<file path="src/rtl/cpu_pkg.sv">
// Shared fetch-stage types and default constants.
// Redirect encoding plus reset/exception vectors.
package cpu_pkg;

  typedef enum logic [2:0] {
    REDIR_NONE,
    REDIR_BR,
    REDIR_JAL,
    REDIR_JR,
    REDIR_ERET,
    REDIR_EXC
  } redir_e;

  localparam logic [31:0] DEF_RESET_PC = 32'h0000_3000;
  localparam logic [31:0] DEF_EXC_VEC  = 32'h0000_4180;

endpackage

</file>
<file path="src/rtl/pc_gen_if.sv">
// Decode/hazard side bundle for the PC generator.
// Master drives requests, slave returns fetch PC and RAS state.
interface pc_gen_if #(
  parameter int WIDTH = 32,
  parameter int CNT_W = 16
);
  logic             stall;
  logic [WIDTH-1:0] br_pc;
  logic             br_req;
  logic [15:0]      br_off;
  logic             jal_req;
  logic [25:0]      j_index;
  logic             jr_req;
  logic             jr_is_ra;
  logic [WIDTH-1:0] jr_target;
  logic             exc_req;
  logic             eret_req;
  logic [WIDTH-1:0] epc;
  logic [WIDTH-1:0] pc;
  logic [WIDTH-1:0] pc4;
  logic [WIDTH-1:0] link_addr;
  logic             pend_vld;
  logic [WIDTH-1:0] ras_top;
  logic             ras_empty;
  logic [CNT_W-1:0] ras_miss_cnt;

  modport master (
    output stall, br_pc, br_req, br_off,
    output jal_req, j_index, jr_req,
    output jr_is_ra, jr_target,
    output exc_req, eret_req, epc,
    input  pc, pc4, link_addr, pend_vld,
    input  ras_top, ras_empty, ras_miss_cnt
  );

  modport slave (
    input  stall, br_pc, br_req, br_off,
    input  jal_req, j_index, jr_req,
    input  jr_is_ra, jr_target,
    input  exc_req, eret_req, epc,
    output pc, pc4, link_addr, pend_vld,
    output ras_top, ras_empty, ras_miss_cnt
  );
endinterface

</file>
<file path="src/rtl/ras_stack.sv">
// Circular return-address stack.
// Push when full overwrites the oldest entry.
module ras_stack #(
  parameter int WIDTH     = 32,
  parameter int RAS_DEPTH = 4
) (
  input  logic             clk,
  input  logic             reset_n,
  input  logic             push,
  input  logic             pop,
  input  logic [WIDTH-1:0] push_data,
  output logic [WIDTH-1:0] top,
  output logic             empty
);
  localparam int PW = $clog2(RAS_DEPTH);
  localparam int CW = PW + 1;

  logic [WIDTH-1:0] mem [RAS_DEPTH];
  logic [PW-1:0]    ptr;
  logic [CW-1:0]    cnt;
  logic [PW-1:0]    tptr;

  assign tptr  = ptr - PW'(1);
  assign empty = (cnt == '0);
  assign top   = empty ? '0 : mem[tptr];

  always_ff @(posedge clk) begin
    if (!reset_n) begin
      ptr <= '0;
      cnt <= '0;
    end else if (push) begin
      mem[ptr] <= push_data;
      ptr      <= ptr + PW'(1);
      if (cnt != CW'(RAS_DEPTH))
        cnt <= cnt + CW'(1);
    end else if (pop && !empty) begin
      ptr <= tptr;
      cnt <= cnt - CW'(1);
    end
  end
endmodule

</file>
<file path="src/rtl/pc_gen.sv">
// Fetch PC register with redirect select, stall-held
// pending redirect, RAS and jr-$ra miss counter.
module pc_gen
  import cpu_pkg::*;
#(
  parameter int          WIDTH     = 32,
  parameter logic [31:0] RESET_PC  = DEF_RESET_PC,
  parameter logic [31:0] EXC_VEC   = DEF_EXC_VEC,
  parameter int          RAS_DEPTH = 4,
  parameter int          CNT_W     = 16
) (
  input logic    clk,
  input logic    reset_n,
  pc_gen_if.slave bus
);
  localparam logic [WIDTH-1:0] RST_PC = WIDTH'(RESET_PC);
  localparam logic [WIDTH-1:0] EXC_PC = WIDTH'(EXC_VEC);

  redir_e           sel;
  logic [WIDTH-1:0] tgt;
  logic [WIDTH-1:0] pc_q;
  logic [WIDTH-1:0] pend_pc;
  logic             pend_q;
  logic [CNT_W-1:0] miss_q;
  logic [WIDTH-1:0] boff;
  logic             push;
  logic             pop;
  logic [WIDTH-1:0] top;
  logic             empty;

  always_comb begin
    sel = REDIR_NONE;
    if (bus.exc_req)       sel = REDIR_EXC;
    else if (bus.eret_req) sel = REDIR_ERET;
    else if (bus.jr_req)   sel = REDIR_JR;
    else if (bus.jal_req)  sel = REDIR_JAL;
    else if (bus.br_req)   sel = REDIR_BR;
  end

  assign boff = {{(WIDTH-18){bus.br_off[15]}},
                 bus.br_off, 2'b00};

  always_comb begin
    tgt = '0;
    unique case (sel)
      REDIR_EXC:  tgt = EXC_PC;
      REDIR_ERET: tgt = bus.epc;
      REDIR_JR:   tgt = bus.jr_target;
      REDIR_JAL:  tgt = {bus.br_pc[WIDTH-1:28],
                         bus.j_index, 2'b00};
      REDIR_BR:   tgt = bus.link_addr + boff;
      default:    tgt = '0;
    endcase
  end

  always_ff @(posedge clk) begin
    if (!reset_n) begin
      pc_q    <= RST_PC;
      pend_q  <= 1'b0;
      pend_pc <= '0;
    end else if (sel == REDIR_EXC) begin
      pc_q   <= EXC_PC;
      pend_q <= 1'b0;
    end else if (sel != REDIR_NONE) begin
      if (!bus.stall) begin
        pc_q   <= tgt;
        pend_q <= 1'b0;
      end else begin
        pend_pc <= tgt;
        pend_q  <= 1'b1;
      end
    end else if (!bus.stall) begin
      if (pend_q) begin
        pc_q   <= pend_pc;
        pend_q <= 1'b0;
      end else begin
        pc_q <= pc_q + WIDTH'(4);
      end
    end
  end

  // RAS follows the request pulse even while stalled
  assign push = (sel == REDIR_JAL);
  assign pop  = (sel == REDIR_JR) && bus.jr_is_ra;

  always_ff @(posedge clk) begin
    if (!reset_n)
      miss_q <= '0;
    else if (pop && (empty || top != bus.jr_target)
             && miss_q != '1)
      miss_q <= miss_q + CNT_W'(1);
  end

  ras_stack #(
    .WIDTH     (WIDTH),
    .RAS_DEPTH (RAS_DEPTH)
  ) u_ras (
    .clk       (clk),
    .reset_n   (reset_n),
    .push      (push),
    .pop       (pop),
    .push_data (bus.link_addr),
    .top       (top),
    .empty     (empty)
  );

  assign bus.pc           = pc_q;
  assign bus.pc4          = pc_q + WIDTH'(4);
  assign bus.link_addr    = bus.br_pc + WIDTH'(4);
  assign bus.pend_vld     = pend_q;
  assign bus.ras_top      = top;
  assign bus.ras_empty    = empty;
  assign bus.ras_miss_cnt = miss_q;
endmodule
</file>
<file path="src/flat_wrapper.sv">
// flat-port wrapper written by rule: the top's interface ports become plain ports
module pc_gen_flat import cpu_pkg::*;
#(
  parameter int          WIDTH     = 32,
  parameter logic [31:0] RESET_PC  = DEF_RESET_PC,
  parameter logic [31:0] EXC_VEC   = DEF_EXC_VEC,
  parameter int          RAS_DEPTH = 4,
  parameter int          CNT_W     = 16
)
  (clk, reset_n, bus_stall, bus_br_pc, bus_br_req, bus_br_off, bus_jal_req, bus_j_index, bus_jr_req, bus_jr_is_ra, bus_jr_target, bus_exc_req, bus_eret_req, bus_epc, bus_pc, bus_pc4, bus_link_addr, bus_pend_vld, bus_ras_top, bus_ras_empty, bus_ras_miss_cnt);
  pc_gen_if #(.WIDTH(WIDTH), .CNT_W(CNT_W)) bus_i ();
  input logic clk;
  input logic reset_n;
  input wire logic [$bits(bus_i.stall)-1:0] bus_stall;
  input wire logic [$bits(bus_i.br_pc)-1:0] bus_br_pc;
  input wire logic [$bits(bus_i.br_req)-1:0] bus_br_req;
  input wire logic [$bits(bus_i.br_off)-1:0] bus_br_off;
  input wire logic [$bits(bus_i.jal_req)-1:0] bus_jal_req;
  input wire logic [$bits(bus_i.j_index)-1:0] bus_j_index;
  input wire logic [$bits(bus_i.jr_req)-1:0] bus_jr_req;
  input wire logic [$bits(bus_i.jr_is_ra)-1:0] bus_jr_is_ra;
  input wire logic [$bits(bus_i.jr_target)-1:0] bus_jr_target;
  input wire logic [$bits(bus_i.exc_req)-1:0] bus_exc_req;
  input wire logic [$bits(bus_i.eret_req)-1:0] bus_eret_req;
  input wire logic [$bits(bus_i.epc)-1:0] bus_epc;
  output wire logic [$bits(bus_i.pc)-1:0] bus_pc;
  output wire logic [$bits(bus_i.pc4)-1:0] bus_pc4;
  output wire logic [$bits(bus_i.link_addr)-1:0] bus_link_addr;
  output wire logic [$bits(bus_i.pend_vld)-1:0] bus_pend_vld;
  output wire logic [$bits(bus_i.ras_top)-1:0] bus_ras_top;
  output wire logic [$bits(bus_i.ras_empty)-1:0] bus_ras_empty;
  output wire logic [$bits(bus_i.ras_miss_cnt)-1:0] bus_ras_miss_cnt;
  assign bus_i.stall = bus_stall;
  assign bus_i.br_pc = bus_br_pc;
  assign bus_i.br_req = bus_br_req;
  assign bus_i.br_off = bus_br_off;
  assign bus_i.jal_req = bus_jal_req;
  assign bus_i.j_index = bus_j_index;
  assign bus_i.jr_req = bus_jr_req;
  assign bus_i.jr_is_ra = bus_jr_is_ra;
  assign bus_i.jr_target = bus_jr_target;
  assign bus_i.exc_req = bus_exc_req;
  assign bus_i.eret_req = bus_eret_req;
  assign bus_i.epc = bus_epc;
  assign bus_pc = bus_i.pc;
  assign bus_pc4 = bus_i.pc4;
  assign bus_link_addr = bus_i.link_addr;
  assign bus_pend_vld = bus_i.pend_vld;
  assign bus_ras_top = bus_i.ras_top;
  assign bus_ras_empty = bus_i.ras_empty;
  assign bus_ras_miss_cnt = bus_i.ras_miss_cnt;
  pc_gen #(.WIDTH(WIDTH), .RESET_PC(RESET_PC), .EXC_VEC(EXC_VEC), .RAS_DEPTH(RAS_DEPTH), .CNT_W(CNT_W)) u_core (.clk(clk), .reset_n(reset_n), .bus(bus_i));
endmodule
</file>
<file path="config.mk">
export PLATFORM = ihp-sg13g2
export DESIGN_NAME = pc_gen_flat
export DESIGN_NICKNAME = d
export VERILOG_FILES = /design/src/rtl/cpu_pkg.sv /design/src/rtl/pc_gen_if.sv /design/src/rtl/ras_stack.sv /design/src/rtl/pc_gen.sv /design/src/flat_wrapper.sv
export SDC_FILE = /design/constraint.sdc
export NUM_CORES = 1
export LEC_CHECK = 0
export ABC_AREA = 1
export BUFFER_PORTS_ARGS = -buffer_cell sg13g2_buf_2
export CAP_MARGIN = 40
export CORE_MARGIN = 20
export CORE_UTILIZATION = 40
export CTS_BUF_LIST = sg13g2_buf_8
export CTS_CLUSTER_SIZE = 6
export DETAILED_ROUTE_END_ITERATION = 12
export PLACE_DENSITY = 0.69
export SLEW_MARGIN = 20
export SYNTH_ARGS = -nofsm -noshare
export SYNTH_HDL_FRONTEND = slang
export SYNTH_HIERARCHICAL = 1
export SYNTH_SLANG_ARGS = --single-unit
</file>
<file path="constraint.sdc">
create_clock -name clk -period 7.3 [get_ports clk]
set_clock_uncertainty 0.05 [all_clocks]
set_input_delay 0.365 -clock clk [delete_from_list [all_inputs] [get_ports clk]]
set_output_delay 0.365 -clock clk [all_outputs]
set_load 0.01 [all_outputs]
</file>
Word-level counts from Yosys, hierarchy flattened
Memories as Yosys holds them, arrays and structs flattened.
Index checks and enable logic that the tools add are counted.
Widths: inputs -> output; s select.
{"block": "totals", "rom_bits": 0, "ram_bits": 128, "regBits": 86, "elab_cells": 64, "input_bits": 147, "out_inout_bits": 146, "latchBits": 0, "mem_count": 1}
{"memory": "u_core.u_ras.mem", "words": 4, "width": 32, "read_ports": 1, "rd_clocked_by_memory_dff": 0, "write_ports": 1, "line_no": "ras_stack.sv:18", "text": "logic [WIDTH-1:0] mem [RAS_DEPTH];"}
{"block": "classes", "add_sub_neg": 8, "n_reduce_logical": 12, "eq_ne": 11, "magnitude_cmp": 0, "bitwise_logic": 2, "n_div": 0, "muxes": 23, "shift": 0, "mul": 0}
{"op": "$mux 32", "n": 5}
{"op": "$pmux 32 s4", "n": 1}
{"op": "$add 32x3->32 const B", "n": 2}
{"op": "$add 32x32->32", "n": 1}
{"op": "$ne 32x32->1", "n": 1}
{"op": "$mux 3", "n": 7}
{"op": "$add 16x1->16 const B", "n": 1}
{"op": "$ne 16x16->1 const B", "n": 1}
{"op": "$mux 15", "n": 1}
{"op": "$mux 1", "n": 7}
{"op": "$eq 3x2->1 const B", "n": 2}
{"op": "$eq 3x3->1 const B", "n": 2}
{"op": "$logic_and 1x1->1", "n": 4}
{"op": "$mux 2", "n": 2}
{"op": "$ne 2x1->1 const B", "n": 2}
{"op": "$add 3x1->3 const B", "n": 1}
{"op": "$eq 3x1->1 const B", "n": 1}
{"op": "$logic_not 3->1", "n": 1}
{"op": "$ne 3x3->1 const B", "n": 1}
{"op": "$reduce_and 3->1", "n": 1}
{"op": "$reduce_bool 3->1", "n": 1}
{"op": "$sub 3x1->3 const B", "n": 1}
{"op": "$add 2x1->2 const B", "n": 1}
{"op": "$ne 2x2->1 const B", "n": 1}
{"op": "other kinds (7)", "n": 8}

Longest topological paths before layout
Gate-level depths: netlist of the first run.
{"block": "depth", "depth_word": 10, "depth_mapped": 36, "mapped_depth_nobuf": 35}

Hierarchy
Netlist of the first run, hierarchy kept.
{"mod": "pc_gen", "instances": 1, "area_each_um2": 12441.2, "seq_area_each_um2": 3968.1, "cells_per_inst": 1012}
{"mod": "ras_stack", "instances": 1, "area_each_um2": 11447.0, "seq_area_each_um2": 6515.5, "cells_per_inst": 677}

Least setup slack after synthesis of the first run
No wires, ideal clock.
{"block": "synth_timing", "path_kind": "input-to-reg", "startpoint": "in bus_br_pc[2]", "endpoint": "reg u_core.pend_pc[31]", "arrival_time_ps": 3172, "required_time_ps": 7130, "path_slack_ps": 3959, "path_buffers": 1, "stages": 33, "setup_time_ps": 120, "cell_sequence": "buf_8 -> nand2_2 -> nor2_2 -> nand4_1 -> inv_2 -> nand3_1 -> nor2b_2 -> nand2_2 -> nor2b_2 -> nand2_2 -> nor3_2 -> nand3_1 -> nand2b_2 -> nor3_2 -> nand2_2 -> nor2_2 -> inv_1 -> nor2_2 -> inv_2 -> nor3_2 -> xor2_1 -> xnor2_1 -> and2_1 -> nand2_2 -> nand2_2 -> nand3_1 -> nand2_2 -> nand3_1 -> nand2_1 -> nand2b_2 -> nor2b_2 -> nor3_1 -> nor2b_1"}
{"block": "synth_between", "elab_chain_len": 3}
{"item": "start, declared", "line_no": "flat_wrapper.sv:15", "text": "input wire logic [$bits(bus_i.br_pc)-1:0] bus_br_pc;"}
{"item": "$add 32x3->32", "line_no": "pc_gen.sv:109", "text": "assign bus.link_addr = bus.br_pc + WIDTH'(4);"}
{"item": "named net bus_link_addr[26]", "line_no": "flat_wrapper.sv:28", "text": "output wire logic [$bits(bus_i.link_addr)-1:0] bus_link_addr;"}
{"item": "$add 32x32->32", "line_no": "pc_gen.sv:51", "text": "REDIR_BR: tgt = bus.link_addr + boff;"}
{"item": "$pmux 32 s4", "line_no": "pc_gen.sv:45", "text": "unique case (sel)"}
{"item": "end signal, assigned", "line_no": "pc_gen.sv:69", "text": "pend_pc <= tgt;"}
{"item": "end, declared", "line_no": "pc_gen.sv:22", "text": "logic [WIDTH-1:0] pend_pc;"}
The timed path passes the listed nets, and every way through them passes these cells.
A chain may end at the register's enable or synchronous reset.

Worst setup path in the final report of the first run
{"block": "layout_timing", "startpoint": "reg u_core.pc_q[2] (netlist: u_core/bus.pc[2])", "endpoint": "out bus_pc4[31]"}
{"block": "layout_between", "elab_chain_len": 1}
{"item": "start, declared", "line_no": "pc_gen.sv:21", "text": "logic [WIDTH-1:0] pc_q;"}
{"item": "start signal, assigned", "line_no": "pc_gen.sv:66", "text": "pc_q <= tgt;"}
{"item": "start signal, assigned", "line_no": "pc_gen.sv:74", "text": "pc_q <= pend_pc;"}
{"item": "start signal, assigned", "line_no": "pc_gen.sv:77", "text": "pc_q <= pc_q + WIDTH'(4);"}
{"item": "$add 32x3->32", "line_no": "pc_gen.sv:108", "text": "assign bus.pc4 = pc_q + WIDTH'(4);"}
{"item": "end, declared", "line_no": "flat_wrapper.sv:27", "text": "output wire logic [$bits(bus_i.pc4)-1:0] bus_pc4;"}
Every way passes these cells.

==> run_results.csv, run 1 <==
group,metric,value,unit
setup_path,worstPathRequired,6.88,ns
cts,cts_buffers,45,
sta,finalHoldViolations,0,
sta,max-slew-margin-rel,84.2,%
sta,tns,0,ns
sta,rsz0062_at_grt,"false",
setup_path,critical_path_class,"flop to output pin",
setup_path,reg2reg_to,"u_core/bus.pc[31]",
pwr,power.total,2.96,mW
cts,cts_tree,"done",
detailed_routing,wl_metal3,30100,um
yosys,synth-seq-area-share,43.9,%
setup_path,crit_fanout,4,
die,io_pins,293,
layout,fin_util,49.8,%
yosys,post-synth-top-area-fraction,43.9,%
detailed_routing,drt-total-wl,66600,um
die,tap_cells,0,
sta,fin_crit_sh,54.4,%
yosys,syn-mean-instance-area,14.1,um^2
detailed_routing,drtPass1Iterations,5,
pwr,irDropWorstVdd,1.25,mV
die,rows,63,
yosys,ys_types,34,
detailed_routing,dr_wl_metal4,3740,um
yosys,syn_inst,1689,
layout,diodes,0,
placed_design,place_inst,2218,
cts,htreeDepth,3,
sta,hold-worst-slack,0.239,ns
sta,drv_fanout,0,
pwr,power_density,102,mW/mm^2
grt,grt_pass1_vias,13122,
setup_path,critPathLaunchType,"flop",
run,cap_violations,0,
cts,hold_buffers,0,
placed_design,place_congestion,0.568,
cts,insertion_delay,0.29,ns
grt,grt_pass1_wl,96400,um
yosys,synth_flop_cell,"dfrbpq_1",
cts,clkSinkCount,214,
detailed_routing,wl_per_cell,29.4,um
setup_path,max_stage_delay,0.24,ns
cts,cts-root-buf,"buf_8",
grt,overflow,0,
die,die_w,284,um
layout,nets,2412,
layout,final_cell_count_no_fill,2269,
die,die_area,0.0809,mm^2
cts,postCtsSetupBuffers,0,
detailed_routing,routed-via-count,13185,
sta,final_period_minus_worst_setup_slack,3.97,ns
die,core_area,0.0581,mm^2
sta,fmaxAchievable,0.252,GHz
layout,syn_to_final_growth,21.1,%
yosys,synth_most_common_cell,"nor2_1",
cts,post_cts_resized,0,
yosys,ys_ff_latch,214,
cts,clockBufferDepth,3,
detailed_routing,drt-initial-drc-count,910,
die,dieHeight,284,um
detailed_routing,via_per_inst,5.81,
sta,tightestPinTransition,0.395,ns
setup_path,reg2reg_depth,33,
layout,fin_area,0.0289,mm^2
detailed_routing,detail-route-antenna-nets,0,
placed_design,port_buffers,292,
cts,clk_transition_reported_paths,0.03,ns
setup_path,r2r-start,"u_core/bus.pc[2]",
setup_path,critical_path.most_common_cell,"nor2_1",
hold_path,min-delay-start,"u_core/u_ras/mem[0][8]",
hold_path,hold_end,"u_core/u_ras/mem[0][8]",
placed_design,place_hpwl,56900,um
placed_design,pre_cts_ws,3.49,ns
setup_path,endpoint_kind,"output pin",
setup_path,cp_slowest_cell,"dfrbpq_1",
grt,grtUsageTotal,10.6,%
sta,timing.final.ws_setup,3.33,ns
grt,antenna_found_initial,0,
grt,grt_max_degree,9,
hold_path,hold_path_class,"flop to flop",
hold_path,worst_hold_path.num_cells,2,
placed_design,dpl-instance-area,0.0278,mm^2
pwr,power.leakage,1930,nW
yosys,syn-cell-area,0.0239,mm^2
yosys,synth_area_leaders,"dfrbpq_1, nor2_1, nand2_1",
layout,drive_gt1_share,17.0,%
yosys,ys_warn_count,5,
detailed_routing,wl_metal2,32600,um
status,status,"complete, no violations",
sta,setup_violations,0,
detailed_routing,drc_errors,0,
die,start_util,41.1,%
yosys,synthTopCellsByCount,"nor2_1, nand2_1, dfrbpq_1, inv_1, a21oi_1",
setup_path,r2r_slack,3.71,ns
setup_path,cp.arrival,3.56,ns
yosys,synth_top_area_cell,"dfrbpq_1",
sta,slew_viol_final,0,
## report_power, final
| group | switching, mW | internal (mW) | total, mW |
|---|---|---|---|
| sequential | 0.0421 | 1.75 | 1.79 |
| clock | 0.335 | 0.493 | 0.830 |
| combinational | 0.213 | 0.126 | 0.339 |
## per-layer routing
metal | part of all wire, % | vias up | GRT usage [%]
Metal5 | 0.27 | - | 0.0808
Metal4 | 5.6 | 10 | 0.837
Metal2 | 49 | 6035 | 24.9
Metal3 | 45 | 423 | 17.3
Metal1 | - | 6717 | -
## worst max-delay path by stage
stage / startpoint / end / slack, ns / depth (start not counted)
5_1_grt: u_core/bus.pc[2] / bus_pc4[31] / 2.81 / 30
2_1_floorplan: bus_br_pc[2] / u_core/pend_pc[31] / 3.96 / 33
3_5_place_dp: bus_br_pc[2] / u_core/pend_pc[31] / 3.49 / 33
4_1_cts: u_core/bus.pc[2] / bus_pc4[31] / 3.30 / 30
6_report: u_core/bus.pc[2] / bus_pc4[31] / 3.33 / 30
3_3_place_gp: bus_br_pc[2] / u_core/pend_pc[31] / 3.64 / 33
## logic make-up (layout without fill, tap and decap cells)
group / after synthesis / in the layout / synth area share [%]
AO/OA/AOI/OAI: 404 / 404 / 17.9
XOR/XNOR: 91 / 91 / 5.53
buffers and inverters: 311 / 679 / 9.93
flip-flops: 214 / 214 / 43.9
other: 2 / 214 / 0.0608
AND/OR/NAND/NOR: 667 / 667 / 22.7
## area by class of cell
| cell class | count | area (um^2) |
|---|---|---|
| clock buffer | 49 | 1160 |
| clock inverter | 2 | 10.9 |
| fill | 3560 | 29100 |
| inverter | 219 | 1200 |
| multi-input combinational | 1162 | 11000 |
| sequential | 214 | 10500 |
| tie | 214 | 1550 |
| timing repair buffer | 409 | 3500 |
## critical path: cells and delay by family (launching register included)
kind	cells	cell delay [ns]
AND/OR/NAND/NOR	23	2.48
buffers and inverters	6	0.41
flip-flops	1	0.24
XOR/XNOR	1	0.12
## state kept, by name, summed over array words and instances, names as in the netlist
register,flops
u_core/bus.pc,32
u_core/bus.pend_vld,1
u_core/bus.ras_miss_cnt,16
u_core/pend_pc,32
u_core/u_ras/cnt,3
u_core/u_ras/mem,128
u_core/u_ras/ptr,2
## placed cells by master (no fill, tap or decap), types with 5 or more instances in the layout
cell      netlist  routed
a221oi_1      101     101
nand4_1        17      17
nand2_1       223     223
nor3_1         24      24
a21oi_1       166     166
tiehi           2     214
xnor2_1        65      65
nor2_2          7       7
nor2b_1        37      37
nand2b_1       14      14
nand2_2        12      12
inv_2           5       5
o21ai_1       122     122
buf_1          45     117
nor4_1          8       8
xor2_1         26      26
buf_8          25      49
a21o_1          7       7
nand3_1        49      49
nor3_2          9       9
buf_2          12     292
inv_1         214     216
nor2_1        230     230
dfrbpq_1      214     214
and2_1         20      20
No activity file was read; power rests on OpenSTA's default activity.
==> run 2, diff against run 1 <==
Settings changed: ABC_AREA 1 to 0, PLACE_DENSITY 0.69 to 0.71.
Clock period 7.3 ns to 3.3 ns, I/O delays scaled along.
==> run 2 against run 1 <==
Non-clock buffer count is 9 higher. Worst hold slack worse by 0.18 ns. Flip-flop and latch count stayed put. Setup slack worse by 2.9 ns. Critical path type is now flop to flop. Synthesized cell count is 11% lower. Sequential share of layout area is 2.0 points lower. Global-route usage is 0.090 points lower.
==> run_results.csv, run 2 <==
group,metric,value,unit
sta,tns,0,ns
grt,grt_max_degree,9,
grt,grt_busiest_layer,"Metal2",
layout,drive_gt1_share,17.9,%
sta,slew_viol_final,0,
detailed_routing,drtPass1Iterations,5,
sta,tightestPinTransition,0.686,ns
grt,grtUsageTotal,10.5,%
sta,fmaxAchievable,0.344,GHz
yosys,synth_top_area_cell,"dfrbpq_1",
cts,insertion_delay,0.28,ns
grt,metal3_usage,17.8,%
pwr,irDropWorstVdd,4.57,mV
die,io_pins,293,
placed_design,port_buffers,292,
detailed_routing,drt-total-wl,71000,um
die,tap_cells,0,
layout,final_cell_count_no_fill,2050,
pwr,netSwitchingPower,1.22,mW
yosys,syn-cell-area,0.0257,mm^2
setup_path,critPathLaunchType,"flop",
setup_path,endpoint_kind,"flop",
detailed_routing,drt-initial-drc-count,994,
placed_design,place_congestion,0.597,
yosys,synth-compound-area-share,10.4,%
grt,grt_pass1_wl,101000,um
die,dieHeight,293,um
yosys,muxShareOfSynthArea,15.6,%
yosys,synthTopCellsByCount,"dfrbpq_1, mux2_1, xnor2_1, nor2_1",
layout,diodes,0,
setup_path,critical_path_class,"flop to flop",
yosys,synth-seq-area-share,40.8,%
layout,final_common_cell,"buf_2",
pwr,p_clk_share,29.1,%
detailed_routing,via_per_inst,6.26,
layout,nets,2194,
yosys,synth-xor-area-share,8.48,%
cts,cts_buffers,45,
sta,max-slew-margin-rel,72.6,%
sta,finalHoldViolations,0,
hold_path,hold_path_class,"input pin to flop",
pwr,power_frac_comb,11.2,%
sta,fin_crit_sh,88.2,%
sta,drv_fanout,0,
setup_path,cp.arrival,3.03,ns
yosys,post-synth-top-area-fraction,40.8,%
run,cap_violations,0,
pwr,power.total,6.35,mW
yosys,ys_warn_count,5,
yosys,syn-mean-instance-area,17.2,um^2
setup_path,crit_fanout,8,
cts,cts_tree,"done",
grt,metal2_usage,24.6,%
yosys,synth_flop_cell,"dfrbpq_1",
yosys,ys_types,38,
cts,clkSinkCount,214,
yosys,synthSimpleGateAreaFrac,17.8,%
detailed_routing,routed-via-count,12827,
pwr,swShare,19.3,%
status,status,"complete, no violations",
cts,cts-root-buf,"buf_8",
cts,clk_transition_reported_paths,0.03,ns
placed_design,place_inst,1998,
grt,antenna_found_initial,0,
yosys,synth_comb_area_leader,"simple AND/OR/NAND/NOR gates",
pwr,power.leakage,2180,nW
detailed_routing,wl_per_cell,34.6,um
grt,grt_pass1_vias,12880,
die,die_area,0.0861,mm^2
die,die_w,293,um
grt,use_metal4,0.231,%
sta,final_period_minus_worst_setup_slack,2.91,ns
die,core_area,0.0631,mm^2
sta,setup_violations,0,
layout,largest_register_ffs,128,
cts,htreeDepth,3,
yosys,synth_area_leaders,"dfrbpq_1, mux2_1, xnor2_1",
pwr,power_density,207,mW/mm^2
pwr,pwr-share-seq,59.8,%
detailed_routing,detail-route-antenna-nets,0,
yosys,ys_ff_latch,214,
yosys,synth_most_common_cell,"dfrbpq_1",
sta,rsz0062_at_grt,"false",
layout,layout_common_cells,"buf_2, dfrbpq_1, tiehi, mux2_1, buf_1",
cts,clockBufferDepth,3,
placed_design,place_hpwl,59800,um
pwr,internal_power,5.12,mW
setup_path,worstPathRequired,3.42,ns
layout,largest-register,"u_core/u_ras/mem",
yosys,syn_inst,1496,
die,rows,66,
detailed_routing,drc_errors,0,
cts,hold_buffers,0,
grt,overflow,0,
die,start_util,40.7,%
layout,syn_to_final_growth,19.2,%
## run 2: layer usage
| metal | wire length [um] | share of wire (%) | up-vias |
|---|---|---|---|
| Metal5 | 4 | 0.0056 | - |
| Metal4 | 3440 | 4.8 | 2 |
| Metal3 | 33400 | 47 | 461 |
| Metal2 | 34200 | 48 | 5990 |
| Metal1 | - | - | 6374 |
## run 2: critical path: stages, from the launching register on
cell and delay, ns:
dfrbpq_1 0.30, buf_4 0.18, buf_2 0.17, mux4_1 0.17, and2_1 0.13, xor2_1 0.12, nor4_1 0.35, nand4_1 0.19
nor4_1 0.19, nand4_1 0.14, and2_1 0.16, and2_1 0.12, nand2b_1 0.09, inv_1 0.10, and4_1 0.12, xor2_1 0.09
and2_1 0.08
## run 2: through the flow
| stage | util, % | area [um^2] | worst slack, ns | hold WS (ns) |
|---|---|---|---|---|
| after global routing | 48.5 | 30600 | 0.110 | 0.0424 |
| after floorplan | - | 27200 | 0.723 | 0.244 |
| after global placement | 46.7 | 29400 | 0.379 | 0.258 |
| final | 48.5 | 30600 | 0.390 | 0.0584 |
| after detailed placement | 46.7 | 29400 | 0.275 | 0.260 |
| after CTS | 48.5 | 30600 | 0.133 | 0.0427 |
## run 2: final cells by class
type / instances / area, um^2
sequential: 214 / 10500
tie: 214 / 1550
multi-input combinational: 1080 / 13400
timing repair buffer: 418 / 3590
clock inverter: 1 / 7.26
inverter: 74 / 415
clock buffer: 49 / 1160
fill: 3701 / 32500
## run 2: path summary, 6_finish.rpt
check | startpoint | endpoint | slack, ns | depth (start not counted)
setup / recovery | u_core/u_ras/ptr[1] | u_core/bus.ras_miss_cnt[6] | 0.39 | 16
hold / removal | bus_stall | u_core/bus.pc[11] | 0.06 | 2
setup reg to reg | u_core/u_ras/ptr[1] | u_core/bus.ras_miss_cnt[6] | 0.39 | 16
hold reg to reg | u_core/u_ras/mem[3][7] | u_core/u_ras/mem[3][7] | 0.27 | 1
## run 2: timing repair
action | 4_1_cts | 5_1_grt
resized for setup | 0 | 0
hold endpoints to repair | 0 | 0
setup endpoints to repair | 0 | 5
setup buffers | 0 | 2
## run 2: power by group through the flow
stage / registers [mW] / clock network [mW] / logic, mW
2_1_floorplan: 3.80 / 0 / 0.445
3_3_place_gp: 3.81 / 0 / 0.684
3_5_place_dp: 3.82 / 0 / 0.696
4_1_cts: 3.79 / 1.84 / 0.700
5_1_grt: 3.80 / 1.95 / 0.773
6_report: 3.79 / 1.84 / 0.709
## run 2: kinds of logic after synthesis
group,Yosys count
AO/OA/AOI/OAI,248
XOR/XNOR,150
buffers and inverters,200
flip-flops,214
multiplexers,185
other,2
AND/OR/NAND/NOR,497
==> run 3, diff against run 2 <==
Settings changed: CTS_BUF_LIST sg13g2_buf_8 to default.
==> run 3 against run 2 <==
Power is 16% higher. Die area did not move. Sequential power hardly changed. Critical endpoint is now bus_pc4[31]. Core utilization up 1.4 points. Largest power group unchanged. Clock power up 55%. Wire length rose by 0.55%. Combinational power about the same. Highest routed layer unchanged. Sequential share of layout area down 0.95 points. Global-route usage up 0.078 points.
==> run_results.csv, run 3 (same netlist as run 2, synthesis figures left out) <==
group,metric,value,unit
status,status,"complete, no violations",
sta,setup_violations,0,
setup_path,crit_chain,"nand4_1 -> nor4_2 -> nand4_1 -> nor4_2 -> nand4_1 -> buf_2 -> nor4_2 -> nand4_1 -> nor2_2 -> xnor2_1 -> buf_2",
detailed_routing,routed-via-count,13029,
pwr,irDropWorstVdd,7.25,mV
cts,cts-root-buf,"buf_8",
sta,fmaxAchievable,0.334,GHz
setup_path,cp_top_family,"simple AND/OR/NAND/NOR gates",
detailed_routing,drt-initial-drc-count,907,
detailed_routing,detail-route-antenna-nets,0,
placed_design,dpl-instance-area,0.0294,mm^2
detailed_routing,drc_errors,0,
cts,htreeDepth,3,
setup_path,reg2reg_to,"u_core/bus.pc[31]",
cts,postCtsSetupBuffers,0,
layout,fin_area,0.0315,mm^2
layout,largest_register_ffs,128,
grt,grtUsageTotal,10.6,%
run,cap_violations,0,
pwr,power.leakage,2150,nW
pwr,power.total,7.37,mW
setup_path,path_depth,11,
layout,fill_cells,3615,
grt,metal3_usage,17.8,%
grt,grt_busiest_layer,"Metal2",
setup_path,cp_slowest_cell,"nand4_1",
hold_path,hold_end,"u_core/bus.pc[11]",
detailed_routing,via_per_inst,6.36,
layout,final_common_cell,"buf_2",
die,core_area,0.0631,mm^2
layout,diodes,0,
detailed_routing,drt-total-wl,71400,um
grt,antenna_found_initial,0,
sta,drv_fanout,0,
setup_path,critPathLaunchType,"flop",
layout,drive_gt1_share,17.9,%
setup_path,endpoint_kind,"output pin",
sta,finalHoldViolations,0,
layout,largest-register,"u_core/u_ras/mem",
setup_path,worstPathRequired,3.08,ns
placed_design,port_buffers,292,
layout,final_cell_count_no_fill,2050,
sta,max-slew-margin-rel,73.8,%
setup_path,crit_fanout,8,
cts,hold_buffers,0,
layout,fin_util,49.9,%
detailed_routing,dr_wl_metal4,3860,um
cts,cts_buffers,45,
detailed_routing,wl_metal2,34100,um
die,die_area,0.0861,mm^2
grt,overflow,0,
cts,clkSinkCount,214,
sta,tns,0,ns
sta,rsz0062_at_grt,"false",
setup_path,max_stage_delay,0.34,ns
setup_path,r2r_slack,0.41,ns
placed_design,place_inst,1998,
hold_path,worst_hold_path.num_cells,2,
layout,nets,2194,
die,io_pins,293,
placed_design,place_congestion,0.597,
layout,layout_common_cells,"buf_2, dfrbpq_1, tiehi, mux2_1, buf_1",
layout,syn_to_final_growth,22.6,%
hold_path,hold_path_class,"input pin to flop",
cts,clockBufferDepth,3,
layout,seq_area,0.0105,mm^2
hold_path,min-delay-start,"bus_stall",
grt,grt_pass1_wl,101000,um
die,start_util,40.7,%
die,tap_cells,0,
sta,slew_viol_final,0,
detailed_routing,wl_metal3,33400,um
grt,metal2_usage,25.0,%
cts,cts_tree,"done",
grt,grt_max_degree,9,
sta,tightestPinTransition,0.657,ns
setup_path,cp.arrival,2.78,ns
setup_path,critical_path_class,"flop to output pin",
cts,post_cts_resized,0,
die,rows,66,
layout,multi_input_area,0.0134,mm^2
die,dieHeight,293,um
grt,grt_pass1_vias,12928,
cts,clk_transition_reported_paths,0.02,ns
setup_path,reg2reg_depth,13,
pwr,power_density,234,mW/mm^2
setup_path,path_buf_inv,2,
cts,insertion_delay,0.31,ns
detailed_routing,wl_per_cell,34.8,um
grt,use_metal4,0.231,%
die,die_w,293,um
sta,fin_crit_sh,90.8,%
setup_path,r2r-start,"u_core/bus.pc[2]",
sta,final_period_minus_worst_setup_slack,3.00,ns
setup_path,critical_path.most_common_cell,"nand4_1",
detailed_routing,drtPass1Iterations,5,
placed_design,place_hpwl,59800,um
[run 3: final cells by class]
type / instances / area share [%]
clock buffer: 49 / 6.44
tie: 214 / 4.93
inverter: 74 / 1.32
multi-input combinational: 1080 / 42.6
clock inverter: 1 / 0.0230
timing repair buffer: 418 / 11.4
sequential: 214 / 33.3
[run 3: through the flow]
stage	worst slack, ns	hold WS [ns]
global placement	0.379	0.258
CTS	0.112	0.0195
floorplan	0.723	0.244
detailed placement	0.275	0.260
global route	0.0730	0.0220
finish	0.304	0.0449
[run 3: how the worst max path moves through the flow]
stage                        end  slack [ns]              from
2_1_floorplan  u_core/bus.pc[31]        0.72  u_core/bus.pc[2]
3_3_place_gp   u_core/bus.pc[31]        0.38  u_core/bus.pc[2]
3_5_place_dp   u_core/bus.pc[31]        0.27  u_core/bus.pc[2]
4_1_cts              bus_pc4[31]        0.11  u_core/bus.pc[2]
5_1_grt              bus_pc4[31]        0.07  u_core/bus.pc[2]
6_report             bus_pc4[31]        0.30  u_core/bus.pc[2]
[run 3: power breakdown]
part / total [mW] / internal, mW / switching, mW
Clock: 2.86 / 1.95 / 0.905
Sequential: 3.80 / 3.73 / 0.0674
Combinational: 0.709 / 0.303 / 0.406
Total: 7.37 / 5.99 / 1.38
[run 3: per-layer routing]
layer	vias to the layer above	part of all wire, %
Metal5	-	0.11
Metal4	12	5.4
Metal3	491	47
Metal2	6157	48
Metal1	6369	-
